**config.mk**
```make
export PLATFORM = asap7
export DESIGN_NAME = com_to_fifo_flat
export DESIGN_NICKNAME = d
export VERILOG_FILES = /design/src/rtl/com_to_fifo_pkg.sv /design/src/rtl/com_to_fifo_if.sv /design/src/rtl/com_to_fifo_uart_rx_core.sv /design/src/rtl/com_to_fifo.sv /design/src/flat_wrapper.sv
export SDC_FILE = /design/constraint.sdc
export NUM_CORES = 1
export LEC_CHECK = 0
export BUFFER_PORTS_ARGS = -buffer_cell BUFx2_ASAP7_75t_R
export CAP_MARGIN = 20
export CORE_MARGIN = 1.5
export CORE_UTILIZATION = 60
export CORNER = BC
export CTS_BUF_LIST = BUFx4_ASAP7_75t_R
export DETAILED_ROUTE_END_ITERATION = 8
export PLACE_DENSITY = 0.84
export SLEW_MARGIN = 0
export SYNTH_ARGS = -nofsm -noshare
export SYNTH_HDL_FRONTEND = slang
export SYNTH_SLANG_ARGS = --single-unit
```
**constraint.sdc**
```tcl
# times in ps, capacitances in fF
create_clock -name clk -period 220 [get_ports clk]
set_input_delay 33 -clock clk [delete_from_list [all_inputs] [get_ports clk]]
set_output_delay 33 -clock clk [all_outputs]
set_load 2 [all_outputs]
```
**src/rtl/com_to_fifo_pkg.sv**
```systemverilog
// Shared definitions for the UART receive stage that feeds the FIFO.
// Holds receiver state encodings, frame width and the error-counter helper.
package com_to_fifo_pkg;

   localparam int UART_DATA_BITS = 8;

   typedef enum logic [2:0] {
      IDLE   = 3'd0,
      START  = 3'd1,
      DATA   = 3'd2,
      PARITY = 3'd3,
      STOP   = 3'd4
   } rxState_t;

   function automatic logic [3:0] satInc(input logic [3:0] v);
      return (v == 4'hF) ? v : v + 4'd1;
   endfunction

endpackage

```
**src/rtl/com_to_fifo_if.sv**
```systemverilog
// Write-side handshake between the UART receive stage and the FIFO.
// The receive stage is the master; the FIFO is the slave.
interface com_to_fifo_if;
   import com_to_fifo_pkg::*;

   logic [UART_DATA_BITS-1:0] fifo_data;
   logic                      fifo_we;
   logic                      fifo_busy;
   logic                      fifo_full;

   modport master (output fifo_data, output fifo_we, input fifo_busy, input fifo_full);
   modport slave  (input fifo_data, input fifo_we, output fifo_busy, output fifo_full);

endinterface

```
**src/rtl/com_to_fifo_uart_rx_core.sv**
```systemverilog
// UART receiver: two-flop rx synchroniser plus frame FSM with parity/stop checks.
// Emits one-cycle byteValid / parityErr / frameErr pulses on the stop-sample cycle.
//
// state  | meaning
// IDLE   | line idle, waiting for rx_s low while enabled
// START  | half-bit wait, then confirm start bit (high = glitch)
// DATA   | sample 8 data bits LSB first, one per OVERSAMPLE cycles
// PARITY | sample parity bit, latch mismatch
// STOP   | sample stop bit, report result, return to IDLE
module uart_rx_core
   import com_to_fifo_pkg::*;
#(
   parameter int OVERSAMPLE = 16,
   parameter bit PARITY_EN  = 1'b1,
   parameter bit PARITY_ODD = 1'b0
) (
   input  logic                      clk,
   input  logic                      reset,
   input  logic                      enable,
   input  logic                      rx,
   output logic [UART_DATA_BITS-1:0] rxByte,
   output logic                      byteValid,
   output logic                      parityErr,
   output logic                      frameErr,
   output logic                      rxActive
);

   localparam int            CW        = $clog2(OVERSAMPLE);
   localparam logic [CW-1:0] HALF_LAST = CW'(OVERSAMPLE / 2 - 1);
   localparam logic [CW-1:0] BIT_LAST  = CW'(OVERSAMPLE - 1);
   localparam logic [2:0]    LAST_BIT  = 3'(UART_DATA_BITS - 1);

   rxState_t                  state;
   logic                      rxMeta;
   logic                      rxS;
   logic [CW-1:0]             tickCnt;
   logic [2:0]                bitIdx;
   logic [UART_DATA_BITS-1:0] shiftReg;
   logic                      badParity;
   logic                      bitTick;

   assign bitTick = (tickCnt == BIT_LAST);

   always_ff @(posedge clk) begin
      if (!reset) begin
         rxMeta    <= 1'b1;
         rxS       <= 1'b1;
         state     <= IDLE;
         tickCnt   <= '0;
         bitIdx    <= '0;
         shiftReg  <= '0;
         badParity <= 1'b0;
         rxByte    <= '0;
         byteValid <= 1'b0;
         parityErr <= 1'b0;
         frameErr  <= 1'b0;
         rxActive  <= 1'b0;
      end else begin
         rxMeta    <= rx;
         rxS       <= rxMeta;
         byteValid <= 1'b0;
         parityErr <= 1'b0;
         frameErr  <= 1'b0;
         case (state)
            IDLE: begin
               if (enable && !rxS) begin
                  state    <= START;
                  tickCnt  <= '0;
                  rxActive <= 1'b1;
               end
            end
            START: begin
               if (tickCnt == HALF_LAST) begin
                  tickCnt <= '0;
                  if (rxS) begin
                     state    <= IDLE;
                     rxActive <= 1'b0;
                  end else begin
                     state     <= DATA;
                     bitIdx    <= '0;
                     badParity <= 1'b0;
                  end
               end else begin
                  tickCnt <= tickCnt + 1'b1;
               end
            end
            DATA: begin
               if (bitTick) begin
                  tickCnt  <= '0;
                  shiftReg <= {rxS, shiftReg[UART_DATA_BITS-1:1]};
                  bitIdx   <= bitIdx + 1'b1;
                  if (bitIdx == LAST_BIT) begin
                     if (PARITY_EN) state <= PARITY;
                     else           state <= STOP;
                  end
               end else begin
                  tickCnt <= tickCnt + 1'b1;
               end
            end
            PARITY: begin
               if (bitTick) begin
                  tickCnt   <= '0;
                  badParity <= (rxS != ((^shiftReg) ^ PARITY_ODD));
                  state     <= STOP;
               end else begin
                  tickCnt <= tickCnt + 1'b1;
               end
            end
            STOP: begin
               if (bitTick) begin
                  tickCnt  <= '0;
                  state    <= IDLE;
                  rxActive <= 1'b0;
                  // A bad stop bit masks a parity fault in the same frame.
                  if (!rxS) begin
                     frameErr <= 1'b1;
                  end else if (badParity) begin
                     parityErr <= 1'b1;
                  end else begin
                     byteValid <= 1'b1;
                     rxByte    <= shiftReg;
                  end
               end else begin
                  tickCnt <= tickCnt + 1'b1;
               end
            end
            default: begin
               state    <= IDLE;
               rxActive <= 1'b0;
            end
         endcase
      end
   end

endmodule

```
**src/rtl/com_to_fifo.sv**
```systemverilog
// UART receive stage: wraps uart_rx_core with a one-byte hold register,
// the FIFO busy/full write handshake, a sticky overflow flag and an error counter.
module com_to_fifo
   import com_to_fifo_pkg::*;
#(
   parameter int OVERSAMPLE = 16,
   parameter bit PARITY_EN  = 1'b1,
   parameter bit PARITY_ODD = 1'b0
) (
   input  logic                 clk,
   input  logic                 reset,
   input  logic                 enable,
   input  logic                 rx,
   com_to_fifo_if.master        fifo,
   output logic                 rx_active,
   output logic                 parity_error,
   output logic                 frame_error,
   output logic                 overflow,
   output logic [3:0]           err_count
);

   logic [UART_DATA_BITS-1:0] rxByte;
   logic [UART_DATA_BITS-1:0] holdData;
   logic                      byteValid;
   logic                      holdFull;
   logic                      canPush;

   uart_rx_core #(
      .OVERSAMPLE (OVERSAMPLE),
      .PARITY_EN  (PARITY_EN),
      .PARITY_ODD (PARITY_ODD)
   ) u_rx (
      .clk       (clk),
      .reset     (reset),
      .enable    (enable),
      .rx        (rx),
      .rxByte    (rxByte),
      .byteValid (byteValid),
      .parityErr (parity_error),
      .frameErr  (frame_error),
      .rxActive  (rx_active)
   );

   assign canPush = !fifo.fifo_busy && !fifo.fifo_full;

   always_ff @(posedge clk) begin
      if (!reset) begin
         holdFull       <= 1'b0;
         holdData       <= '0;
         fifo.fifo_we   <= 1'b0;
         fifo.fifo_data <= '0;
         overflow       <= 1'b0;
         err_count      <= '0;
      end else begin
         fifo.fifo_we <= 1'b0;
         if (parity_error || frame_error) err_count <= satInc(err_count);
         if (holdFull) begin
            // Draining the held byte frees the slot for a byte arriving now.
            if (canPush) begin
               fifo.fifo_we   <= 1'b1;
               fifo.fifo_data <= holdData;
               holdFull       <= byteValid;
               holdData       <= rxByte;
            end else if (byteValid) begin
               overflow <= 1'b1;
            end
         end else if (byteValid) begin
            if (canPush) begin
               fifo.fifo_we   <= 1'b1;
               fifo.fifo_data <= rxByte;
            end else begin
               holdFull <= 1'b1;
               holdData <= rxByte;
            end
         end
      end
   end

endmodule
```
**src/flat_wrapper.sv**
```systemverilog
// flat-port wrapper written by rule: the top's interface ports become plain ports
module com_to_fifo_flat import com_to_fifo_pkg::*;
#(
   parameter int OVERSAMPLE = 16,
   parameter bit PARITY_EN  = 1'b1,
   parameter bit PARITY_ODD = 1'b0
)
  (clk, reset, enable, rx, rx_active, parity_error, frame_error, overflow, err_count, fifo_fifo_data, fifo_fifo_we, fifo_fifo_busy, fifo_fifo_full);
  com_to_fifo_if fifo_i ();
  input  logic clk;
  input  logic reset;
  input  logic enable;
  input  logic rx;
  output logic rx_active;
  output logic parity_error;
  output logic frame_error;
  output logic overflow;
  output logic [3:0] err_count;
  output wire logic [$bits(fifo_i.fifo_data)-1:0] fifo_fifo_data;
  output wire logic [$bits(fifo_i.fifo_we)-1:0] fifo_fifo_we;
  input wire logic [$bits(fifo_i.fifo_busy)-1:0] fifo_fifo_busy;
  input wire logic [$bits(fifo_i.fifo_full)-1:0] fifo_fifo_full;
  assign fifo_fifo_data = fifo_i.fifo_data;
  assign fifo_fifo_we = fifo_i.fifo_we;
  assign fifo_i.fifo_busy = fifo_fifo_busy;
  assign fifo_i.fifo_full = fifo_fifo_full;
  com_to_fifo #(.OVERSAMPLE(OVERSAMPLE), .PARITY_EN(PARITY_EN), .PARITY_ODD(PARITY_ODD)) u_core (.clk(clk), .reset(reset), .enable(enable), .rx(rx), .fifo(fifo_i), .rx_active(rx_active), .parity_error(parity_error), .frame_error(frame_error), .overflow(overflow), .err_count(err_count));
endmodule
```
Word level (Yosys, flattened, before mapping)
Index checks and enable logic that the tools add are counted.
{ "classes": {"addsub": 3, "n_eq_ne": 19, "muxes": 42, "bitwise_logic": 4, "n_reduce_logical": 27} }
{ "ops": {"columns": ["cell", "n"], "rows": [
  ["$mux 8", 7],
  ["$mux 3", 9],
  ["$ne 2x2->1 const B", 9],
  ["$mux 1", 17],
  ["$reduce_and 4->1", 4],
  ["$pmux 3 s5", 1],
  ["$mux 4", 3],
  ["$pmux 4 s3", 1],
  ["$reduce_and 3->1", 3],
  ["$add 4x1->4 const B", 2],
  ["$eq 4x4->1 const B", 2],
  ["$reduce_and 2->1", 4],
  ["$reduce_xor 8->1", 1],
  ["$eq 3x2->1 const B", 2],
  ["$eq 3x3->1 const B", 2],
  ["$pmux 3 s2", 1],
  ["$reduce_and 6->1", 1],
  ["$reduce_bool 2->1", 3],
  ["$reduce_and 5->1", 1],
  ["$eq 4x3->1 const B", 1],
  ["$not 1->1", 4],
  ["$pmux 1 s4", 1],
  ["$add 3x1->3 const B", 1],
  ["$eq 3x1->1 const B", 1],
  ["other kinds (11)", 14]
]} }
{ "totals": {"register_bits": 56} }

Longest topological paths before layout
Gate-level depths: netlist of the first run.
{ "depth": {"word_depth": 5, "ltp_mapped": 7, "ltp_nobuf": 5} }

By module
A second synthesis of the first run with hierarchy kept.
{ "hier_totals": {"cells_unflattened": 308, "hier_area_um2": 39.512} }
{ "by_module_without_submodules": {"columns": ["mod", "n_inst", "cells_each", "area_per_inst_um2", "seq_area_each_um2"], "rows": [
  ["uart_rx_core", 1, 189, 24.057, 9.623],
  ["com_to_fifo", 1, 119, 15.455, 6.707]
]} }

Least setup slack after synthesis of the first run
Ideal clock, no wire load.
{ "synth_timing": {"path_type": "reg-to-reg", "start": "reg u_core.u_rx.tickCnt[2]", "end": "reg u_core.u_rx.rxByte[2]", "setup_time_ps": 15.2, "arrival_time_ps": 180.2, "setup_slack_ps": 24.6, "path_stages_with_launch": 8, "n_path_buf": 3, "period_less_slack_ps": 195.4, "cell_sequence": "DFFHQNx1 BUFx6f OR4x1 OR5x1 BUFx6f BUFx12f NAND2x1 OA211x2"} }
{ "synth_via": {"elab_chain_len": 2} }
{ "synth_rtl": {"columns": ["element", "line_no", "text"], "rows": [
  ["from (decl)", "com_to_fifo_uart_rx_core.sv:36", "logic [CW-1:0] tickCnt;"],
  ["from (signal assigned)", "com_to_fifo_uart_rx_core.sv:84", "tickCnt <= tickCnt + 1'b1;"],
  ["from (signal assigned)", "com_to_fifo_uart_rx_core.sv:97", "tickCnt <= tickCnt + 1'b1;"],
  ["from (signal assigned)", "com_to_fifo_uart_rx_core.sv:106", "tickCnt <= tickCnt + 1'b1;"],
  ["$eq 4x4->1", "com_to_fifo_uart_rx_core.sv:42", "assign bitTick = (tickCnt == BIT_LAST);"],
  ["$reduce_and 4->1 (no source line)", null, null],
  ["to (signal assigned)", "com_to_fifo_uart_rx_core.sv:121", "rxByte <= shiftReg;"],
  ["to (decl)", "com_to_fifo_uart_rx_core.sv:21", "output logic [UART_DATA_BITS-1:0] rxByte,"]
]} }
No other way between the ends.
A chain may end at the register's enable or synchronous reset.

Worst setup path after layout of the first run
{ "layout_timing": {"start": "reg u_core.u_rx.tickCnt[1]", "end": "reg u_core.u_rx.rxByte[4]"} }
The elaborated chain is that of the path after synthesis.

==> out/qor.yml, run 1 <==
routed_wl_um: 590
cts_setup_buffers: 0
fin_tns_setup_ps: 0
port-buffer-count: 22
vdd_drop_max_uv: 3540
hold_buffers: 1
ys_seq_area_frac: 0.402
antenna_cells: 0
crit_chain: "OR4x1 -> OR5x1 -> BUFx3 -> NAND2x1 -> OA211x2"
ys_warn_count: 1
ant_nets: 0
hold_ws_ps: 11.8
hold_class: "in2reg"
synth_area_sq_um: 40.6
die-area_sq_um: 126
ctsRootBufferMaster: "BUFx4"
synth-seq-cells: 56
critical_path.startpoint_type: "flop"
grt_pass1_wl_um: 992
post-route-util: 0.655
wl_per_cell_um: 1.51
endpoint_kind: "flop"
setup_viol: 0
cp_max_fo: 16
fin_crit_ps: 200
ios: 23
slew_headroom: 0.701
cpPeakStageDelay_ps: 56
vias_per_cell: 6.53
place_congestion: 0.517
final_common_cell: "DFFHQNx1"
cpMaxStageDelayCell: "DFFHQNx1"
syn-num-nets: 319
netSwitchingFraction: 0.248
crit_arrival_ps: 238
tightest_slew_ps: 95.7
post-route-period-util: 0.911
cts_max_level: 2
numCtsBuffers: 5
clock_sinks: 56
avgSynthCellArea_sq_um: 0.130
rsz0062_at_grt: "no"
synth_top_area_share: 0.402
seqPwrFrac: 0.614
p_sw_mw: 0.158
path_class: "reg2reg"
cts_buffer_depth: 2
synthTopCellsByArea: "DFFHQNx1, OA211x2, NAND2x1, INVx1, AOI211x1"
fp.coreArea_sq_um: 66.5
clk_pin_slew_worst_paths_ps: 23
worstSkewPairLatency_ps: 45
rows: 30
timing.fmax_mhz: 4990
finalNetCount: 336
initial_core_util: 0.611
num_vias: 2553
die_w_um: 11.2
tritoncts: "done"
crit_buf_inv: 1
status: "finished clean"
overflow: 0
drt_pass1_iterations: 3
drt_iter0_drc: 87
cts-resized-gates: 0
finalHoldViolations: 0
grt_max_degree: 45
powerDensity_mw_per_mm2: 14600
drv_cap: 0
p_int_mw: 0.479
crit_required_ps: 258
leakage_nw: 29.4
yosysUniqueCellTypes: 29
finClkSkew_ps: 3.17
fin_total_pwr_mw: 0.637
crit_family: "simple AND/OR/NAND/NOR gates"
comb_power_share: 0.074
dp_hpwl_um: 443
area_growth_pct: 7.18
grt_pass1_vias: 2379
chipHeight_um: 11.2
drive_gt1_frac: 0.366
synth_largest_area_cell: "DFFHQNx1"
mostFrequentLayoutCells: "DFFHQNx1, INVx1, OA211x2, NAND2x1, BUFx2"
drc: 0
maxSlewViolCount: 0
grt_usage: 0.0589
synth_cells: 313
p_clk_frac: 0.313
==> area by class of cell <==
class | count | area (sq um)
timing repair buffer | 35 | 2.73
fill | 363 | 22.9
clock inverter | 2 | 0.190
multi-input combinational | 184 | 19.8
sequential | 56 | 16.3
inverter | 48 | 2.10
clock buffer | 6 | 0.612
tap | 60 | 1.75
==> kinds of logic after synthesis <==
kind of cell | synth area share
AOI/OAI and AO/OA | 0.237
xor gates and xnor gates | 0.0395
adders and majority gates | 0.00323
buffers and inverters | 0.110
DFF | 0.402
and+or+nand+nor | 0.209
==> Yosys cell counts <==
library cell,number
BUFx4f,3
OR4x1,4
AND4x1,5
XNOR2x2,9
MAJx2,1
AND3x1,10
DFFHQNx1,56
BUFx6f,3
OR3x1,5
AO21x1,14
NAND3x1,1
NAND2x1,29
AOI21x1,4
AND5x1,5
OR5x1,3
AND2x2,8
BUFx12f,1
NOR2x1,10
OA221x2,1
AO32x1,1
BUFx2,18
NOR3x1,1
OA211x2,36
OA21x2,12
INVx1,48
OR2x2,10
OAI21x1,5
XOR2x2,1
AOI211x1,9
==> state kept, by name, summed over array words and instances, names as in the netlist, 3 cells and up <==
| signal | flops |
|---|---|
| u_core.fifo.fifo_data | 8 |
| u_core.holdData | 8 |
| u_core.u_rx.rxByte | 8 |
| u_core.u_rx.shiftReg | 8 |
| u_core.err_count | 4 |
| u_core.u_rx.tickCnt | 4 |
| u_core.u_rx.bitIdx | 3 |
| u_core.u_rx.state | 3 |
==> worst reg2reg max path: cells and delay by family (launching register included) <==
family	cells	stage delay (ps)
buf+inv	1	25
flops	1	56
simple gates	3	92
compound gates	1	20
==> through the flow <==
stage	area [sq um]	std cells	setup WS [ps]
2_1_floorplan	40.6	313	24.6
3_3_place_gp	42.7	382	23.1
3_5_place_dp	42.7	382	20.0
4_1_cts	43.5	391	22.1
5_1_grt	43.5	391	16.3
6_report	43.5	391	19.7
==> metal layers <==
metal,GRT usage,wire (um),vias up
M7,0,0,-
M6,0,0,0
M5,0.0173,14,0
M4,0.0173,34,14
M3,0.123,292,87
M2,0.128,249,1362
M1,-,-,1090
==> power by group through the flow <==
stage	clock, mW	sequential, mW	combinational (mW)
after global routing	0.210	0.391	0.0496
after floorplan	0	0.403	0.0449
after detailed placement	0	0.407	0.0466
after global placement	0	0.406	0.0463
after CTS	0.201	0.391	0.0472
final	0.199	0.391	0.0470
==> path summary, 6_finish.rpt <==
path,slack (ps),endpoint,startpoint,cells after the start
max,20,u_core.u_rx.rxByte[4]$_SDFFE_PN0P_,u_core.u_rx.tickCnt[1]$_SDFFE_PN0P_,5
min,12,u_core.u_rx.rxMeta$_SDFF_PN1_,rx,3
max reg2reg,20,u_core.u_rx.rxByte[4]$_SDFFE_PN0P_,u_core.u_rx.tickCnt[1]$_SDFFE_PN0P_,5
min reg2reg,30,u_core.u_rx.rxS$_SDFF_PN1_,u_core.u_rx.rxMeta$_SDFF_PN1_,1
Power figures use the tool's default switching activity.
==> inputs of run 2 (changes only) <==
--- a/config.mk
+++ b/config.mk
@@ -8,11 +8,11 @@
 export BUFFER_PORTS_ARGS = -buffer_cell BUFx2_ASAP7_75t_R
 export CAP_MARGIN = 20
 export CORE_MARGIN = 1.5
-export CORE_UTILIZATION = 60
+export CORE_UTILIZATION = 62
 export CORNER = BC
 export CTS_BUF_LIST = BUFx4_ASAP7_75t_R
 export DETAILED_ROUTE_END_ITERATION = 8
-export PLACE_DENSITY = 0.84
+export PLACE_DENSITY = 0.87
 export SLEW_MARGIN = 0
 export SYNTH_ARGS = -nofsm -noshare
 export SYNTH_HDL_FRONTEND = slang
==> run 2 against run 1 <==
First-iteration DRC count fell by 29%. Power fell by 3.1%. Sequential cell count did not move. Critical endpoint is now u_core.u_rx.rxByte[3]$_SDFFE_PN0P_. Global-route usage rose by 0.16 points. Non-clock buffer count rose by 2. Largest power group unchanged. Via count rose by 1.4%. Clock skew fell by 0.18 ps. Die area fell by 2.4%. Combinational power rose by 4.5%. Maximum frequency rose by 0.52%. Cell area did not move.
==> out/qor.yml, run 2 (same netlist as run 1, synthesis figures left out) <==
place_congestion: 0.526  # +1.8%
fin_tns_setup_ps: 0  # unchanged
die-area_sq_um: 123  # -2.4%
hold_class: "in2reg"
worstSetupEndpoint: "u_core.u_rx.rxByte[3]$_SDFFE_PN0P_"
finClkSkew_ps: 3.00  # -0.178 ps
powerDensity_mw_per_mm2: 14200  # -3.1%
rows: 29  # -3.3%
r2r-end: "u_core.u_rx.rxByte[3]$_SDFFE_PN0P_"
comb_power_share: 0.080  # +0.006
grt_max_degree: 45  # unchanged
numCtsBuffers: 5  # unchanged
die_w_um: 11.1  # -1.2%
cts_max_level: 2  # unchanged
crit_required_ps: 256  # about the same
cts_buffer_depth: 2  # unchanged
p_sw_mw: 0.150  # -5.0%
grt_usage: 0.0605  # +0.00158
drive_gt1_frac: 0.369  # +0.00381
final_common_cell: "DFFHQNx1"
multi_input_area_sq_um: 19.8  # unchanged
netSwitchingFraction: 0.243  # -0.00471
chipHeight_um: 11.1  # -1.2%
port-buffer-count: 22  # unchanged
initial_core_util: 0.645  # +0.0338
p_int_mw: 0.467  # -2.5%
vias_per_cell: 6.62  # +1.4%
overflow: 0  # unchanged
tightest_slew_ps: 97.0  # +1.30 ps
ctsRootBufferMaster: "BUFx4"
path_class: "reg2reg"
finalNetCount: 338  # +0.60%
drt_pass1_iterations: 4  # +1
cts-resized-gates: 0  # unchanged
ios: 23  # unchanged
r2r_cells: 5  # unchanged
finalHoldViolations: 0  # unchanged
place_worst_setup_slack_ps: 21.9  # +1.91 ps
worstSkewPairLatency_ps: 44  # about the same
post-route-period-util: 0.906  # -0.00475
antenna_cells: 0  # unchanged
fp.coreArea_sq_um: 63.0  # -5.2%
drv_cap: 0  # unchanged
vdd_drop_max_uv: 4990  # +41%
area_growth_pct: 7.18  # unchanged
setup_viol: 0  # unchanged
cts_setup_buffers: 0  # unchanged
seqPwrFrac: 0.632  # +0.018
maxSlewViolCount: 0  # unchanged
drt_iter0_drc: 62  # -29%
rsz0062_at_grt: "no"
leakage_nw: 29.5  # +0.53%
setup_slack_ps: 20.7  # +1.04 ps
grt_pass1_wl_um: 1020  # +2.8%
crit_arrival_ps: 236  # -2 ps
worstReg2RegStart: "u_core.u_rx.tickCnt[2]$_SDFFE_PN0P_"
regArea_sq_um: 16.3  # unchanged
endpoint_kind: "flop"
status: "finished clean"
clk_pin_slew_worst_paths_ps: 23  # about the same
tritoncts: "done"
startpoint: "u_core.u_rx.tickCnt[2]$_SDFFE_PN0P_"
p_clk_frac: 0.289  # -0.024
dp_hpwl_um: 445  # +0.32%
wl_per_cell_um: 1.51  # +0.34%
ant_nets: 0  # unchanged
cp_max_fo: 16  # unchanged
clock_sinks: 56  # unchanged
routed_wl_um: 592  # +0.34%
timing.fmax_mhz: 5020  # +0.52%
r2r_setup_slack_ps: 21  # about the same
mostFrequentLayoutCells: "DFFHQNx1, INVx1, OA211x2, NAND2x1, BUFx2"
nFillCells: 338  # -6.9%
drc: 0  # unchanged
critical_path.startpoint_type: "flop"
slew_headroom: 0.697  # -0.00406
num_vias: 2589  # +1.4%
hold_ws_ps: 12.0  # +0.130 ps
grt_pass1_vias: 2420  # +1.7%
fin_crit_ps: 199  # -1.04 ps
run 2: cell types whose count changed in the layout (fill, tap and decap cells not counted), sizes merged:
| cell | delta |
|---|---|
| BUF | +1 |
| INV | +1 |
run 2: worst max-delay path: stages, from the launching register on:
cell and delay, ps:
DFFHQNx1 55, OR4x1 41, OR5x1 35, BUFx3 25, NAND2x1 12, OA211x2 21
run 2: how the worst min path moves through the flow:
stage,start,slack [ps],to,cells past startpoint
final,rx,12,u_core.u_rx.rxMeta$_SDFF_PN1_,3
after CTS,rx,0.2,u_core.u_rx.rxMeta$_SDFF_PN1_,2
after global routing,rx,12,u_core.u_rx.rxMeta$_SDFF_PN1_,3
after detailed placement,u_core.u_rx.rxMeta$_SDFF_PN1_,31,u_core.u_rx.rxS$_SDFF_PN1_,1
after global placement,u_core.u_rx.rxMeta$_SDFF_PN1_,31,u_core.u_rx.rxS$_SDFF_PN1_,1
after floorplan,u_core.u_rx.rxMeta$_SDFF_PN1_,30,u_core.u_rx.rxS$_SDFF_PN1_,1
run 2: repair_timing:
action                     in CTS  in global routing
hold buffers                    0                  1
hold endpoints to repair        0                  1
setup endpoints to repair       0                  0
run 2: per-stage QoR:
step,util,power [mW],instances,area (sq um)
final,0.691,0.617,391,43.5
after global routing,0.691,0.631,391,43.5
after CTS,0.690,0.619,390,43.5
after detailed placement,0.679,0.454,382,42.8
after global placement,0.679,0.454,382,42.8
after floorplan,-,0.448,313,40.6
run 2: power by group through the flow:
stage / registers (mW) / logic, mW / clock network, mW
CTS: 0.390 / 0.0489 / 0.180
global route: 0.390 / 0.0519 / 0.189
floorplan: 0.403 / 0.0449 / 0
global placement: 0.406 / 0.0485 / 0
detailed placement: 0.406 / 0.0488 / 0
finish: 0.390 / 0.0491 / 0.178
run 2: per-layer routing:
metal / part of all wire / vias up / global-route usage / routed length (um)
M7: 0 / - / 0 / 0
M6: 0 / 0 / 0 / 0
M5: 0.019 / 0 / 0.0121 / 11
M4: 0.088 / 11 / 0.0199 / 52
M3: 0.47 / 113 / 0.118 / 279
M2: 0.42 / 1371 / 0.144 / 250
M1: - / 1094 / - / -
run 2: cell type report:
type | instances | share of cell area
clock inverter | 3 | 0.00402
sequential | 56 | 0.375
multi-input combinational | 184 | 0.455
tap | 58 | 0.0388
clock buffer | 5 | 0.0117
timing repair buffer | 37 | 0.0666
inverter | 48 | 0.0482
==> inputs of run 3 (changes only) <==
--- a/config.mk
+++ b/config.mk
@@ -7,12 +7,11 @@
 export LEC_CHECK = 0
 export BUFFER_PORTS_ARGS = -buffer_cell BUFx2_ASAP7_75t_R
 export CAP_MARGIN = 20
-export CORE_MARGIN = 1.5
 export CORE_UTILIZATION = 62
 export CORNER = BC
 export CTS_BUF_LIST = BUFx4_ASAP7_75t_R
 export DETAILED_ROUTE_END_ITERATION = 8
-export PLACE_DENSITY = 0.87
+export PLACE_DENSITY = 0.88
 export SLEW_MARGIN = 0
 export SYNTH_ARGS = -nofsm -noshare
 export SYNTH_HDL_FRONTEND = slang
==> run 3 against run 2 <==
Clock skew down 0.24 ps. Global-route usage up 1.7 points. Highest routed layer unchanged. Maximum frequency about the same. Clock-buffer cell count up 1. Largest power group unchanged. Critical endpoint is now u_core.u_rx.rxByte[6]$_SDFFE_PN0P_.
==> out/qor.yml, run 3 (same netlist as run 1, synthesis figures left out) <==
die_w_um: 10.1  # -9.0%
clock_sinks: 56  # unchanged
p_clk_frac: 0.302  # +0.013
maxSlewViolCount: 0  # unchanged
finish.instance_area_sq_um: 43.6  # +0.13%
fin_tns_setup_ps: 0  # unchanged
mostFrequentLayoutCells: "DFFHQNx1, INVx1, OA211x2, NAND2x1, BUFx2"
setup_viol: 0  # unchanged
fin_total_pwr_mw: 0.628  # +1.9%
port-buffer-count: 22  # unchanged
crit_family: "simple AND/OR/NAND/NOR gates"
routed_wl_um: 603  # +1.9%
drt_pass1_iterations: 4  # unchanged
wl_per_cell_um: 1.54  # +1.9%
cp_max_fo: 16  # unchanged
cts_buffer_depth: 2  # unchanged
grt_max_degree: 45  # unchanged
p_int_mw: 0.477  # +2.1%
drt-m2-wl_um: 235  # -6.0%
crit_arrival_ps: 236  # about the same
chipHeight_um: 10.1  # -9.0%
worstSkewPairLatency_ps: 44  # about the same
num_vias: 2649  # +2.3%
crit_chain: "OR4x1 -> OR5x1 -> BUFx3 -> NAND2x1 -> OA211x2"
ctsRootBufferMaster: "BUFx4"
initial_core_util: 0.645  # unchanged
fin_crit_ps: 199  # +0.182 ps
powerDensity_mw_per_mm2: 14400  # +1.7%
endpoint_kind: "flop"
cpMaxStageDelayCell: "DFFHQNx1"
seqPwrFrac: 0.621  # -0.011
dpl_cell_area_sq_um: 42.8  # unchanged
die-area_sq_um: 102  # -17%
wl_m3_um: 302  # +8.2%
antenna_cells: 0  # unchanged
leakage_nw: 29.6  # +0.21%
cts_max_level: 2  # unchanged
drc: 0  # unchanged
tritoncts: "done"
grt_usage: 0.0774  # +0.0169
post-route-period-util: 0.907  # about the same
finalNetCount: 338  # unchanged
crit_required_ps: 256  # about the same
grt_pass1_wl_um: 1040  # +2.2%
grt_pass1_vias: 2404  # -0.66%
drt_iter0_drc: 65  # +4.8%
finClkSkew_ps: 2.75  # -0.242 ps
drive_gt1_frac: 0.369  # unchanged
dp_hpwl_um: 442  # -0.49%
ant_nets: 0  # unchanged
fp.coreArea_sq_um: 63.0  # unchanged
tightest_slew_ps: 98.1  # +1.14 ps
slew_headroom: 0.693  # -0.00355
p_sw_mw: 0.152  # +1.0%
timing.fmax_mhz: 5010  # about the same
drv_cap: 0  # unchanged
crit_buf_inv: 1  # unchanged
vdd_drop_max_uv: 5500  # +10%
rsz0062_at_grt: "no"
m4_length_um: 57  # +9.6%
rows: 29  # unchanged
clk_pin_slew_worst_paths_ps: 22  # about the same
netSwitchingFraction: 0.241  # -0.00202
numCtsBuffers: 5  # unchanged
nFillCells: 321  # -5.0%
vias_per_cell: 6.77  # +2.3%
final_common_cell: "DFFHQNx1"
cpPeakStageDelay_ps: 55  # about the same
place_congestion: 0.516  # -2.0%
finalHoldViolations: 0  # unchanged
hold_class: "in2reg"
overflow: 0  # unchanged
comb_power_share: 0.077  # -0.003
hold_ws_ps: 12.5  # +0.495 ps
area_growth_pct: 7.32
status: "finished clean"
critical_path.startpoint_type: "flop"
ios: 23  # unchanged
path_class: "reg2reg"
run 3: changes by cell type in the layout (fill, tap and decap cells not counted):
| cell | delta |
|---|---|
| BUFx4 | +1 |
| INVx3 | +1 |
| INVx2 | -2 |
run 3: final cells by class:
type                            instances  area, sq um  area share
Clock buffer                            6        0.612      0.0140
Timing Repair Buffer                   37         2.90      0.0666
Inverter                               48         2.10      0.0482
Tap cell                               58         1.69      0.0388
Clock inverter                          2        0.131     0.00301
Sequential cell                        56         16.3       0.375
Multi-Input combinational cell        184         19.8       0.455
run 3: worst register-to-register path, delay by kind of cell, from the launching register on:
kind                   cells  stage delay, ps
buffers and inverters      1              25
AOI/OAI and AO/OA          1              20
and+or+nand+nor            3              92
DFF                        1              55
run 3: routing by layer:
| layer | part of all wire | GRT usage | vias up |
|---|---|---|---|
| M1 | - | - | 1094 |
| M2 | 0.39 | 0.178 | 1429 |
| M3 | 0.50 | 0.158 | 113 |
| M4 | 0.095 | 0.0239 | 13 |
| M5 | 0.015 | 0.0156 | 0 |
| M6 | 0 | 0 | 0 |
| M7 | 0 | 0 | - |
run 3: power by group through the flow:
| stage | Combinational [mW] | Clock, mW | Sequential (mW) |
|---|---|---|---|
| floorplan | 0.0449 | 0 | 0.403 |
| finish | 0.0485 | 0.189 | 0.390 |
| CTS | 0.0481 | 0.192 | 0.390 |
| detailed placement | 0.0480 | 0 | 0.406 |
| global route | 0.0509 | 0.201 | 0.391 |
| global placement | 0.0476 | 0 | 0.406 |
run 3: worst paths after layout:
check	from	to	slack (ps)	depth (start not counted)
min	rx	u_core.u_rx.rxMeta$_SDFF_PN1_	12	3
max	u_core.u_rx.tickCnt[1]$_SDFFE_PN0P_	u_core.u_rx.rxByte[6]$_SDFFE_PN0P_	21	5
min reg2reg	u_core.u_rx.rxMeta$_SDFF_PN1_	u_core.u_rx.rxS$_SDFF_PN1_	31	1
max reg2reg	u_core.u_rx.tickCnt[1]$_SDFFE_PN0P_	u_core.u_rx.rxByte[6]$_SDFFE_PN0P_	21	5
run 3: through the flow:
stage          utilization  instances  setup WS, ps
2_1_floorplan            -        313          24.6
3_3_place_gp         0.679        382          23.3
3_5_place_dp         0.679        382          20.8
4_1_cts              0.691        390          23.1
5_1_grt              0.692        391          16.4
6_report             0.692        391          20.5
run 3: repair_timing:
item                                   4_1_cts  5_1_grt
setup buffers                                0        0
hold buffers                                 0        1
gates resized for setup                      0        0
endpoints found under the hold margin        0        1
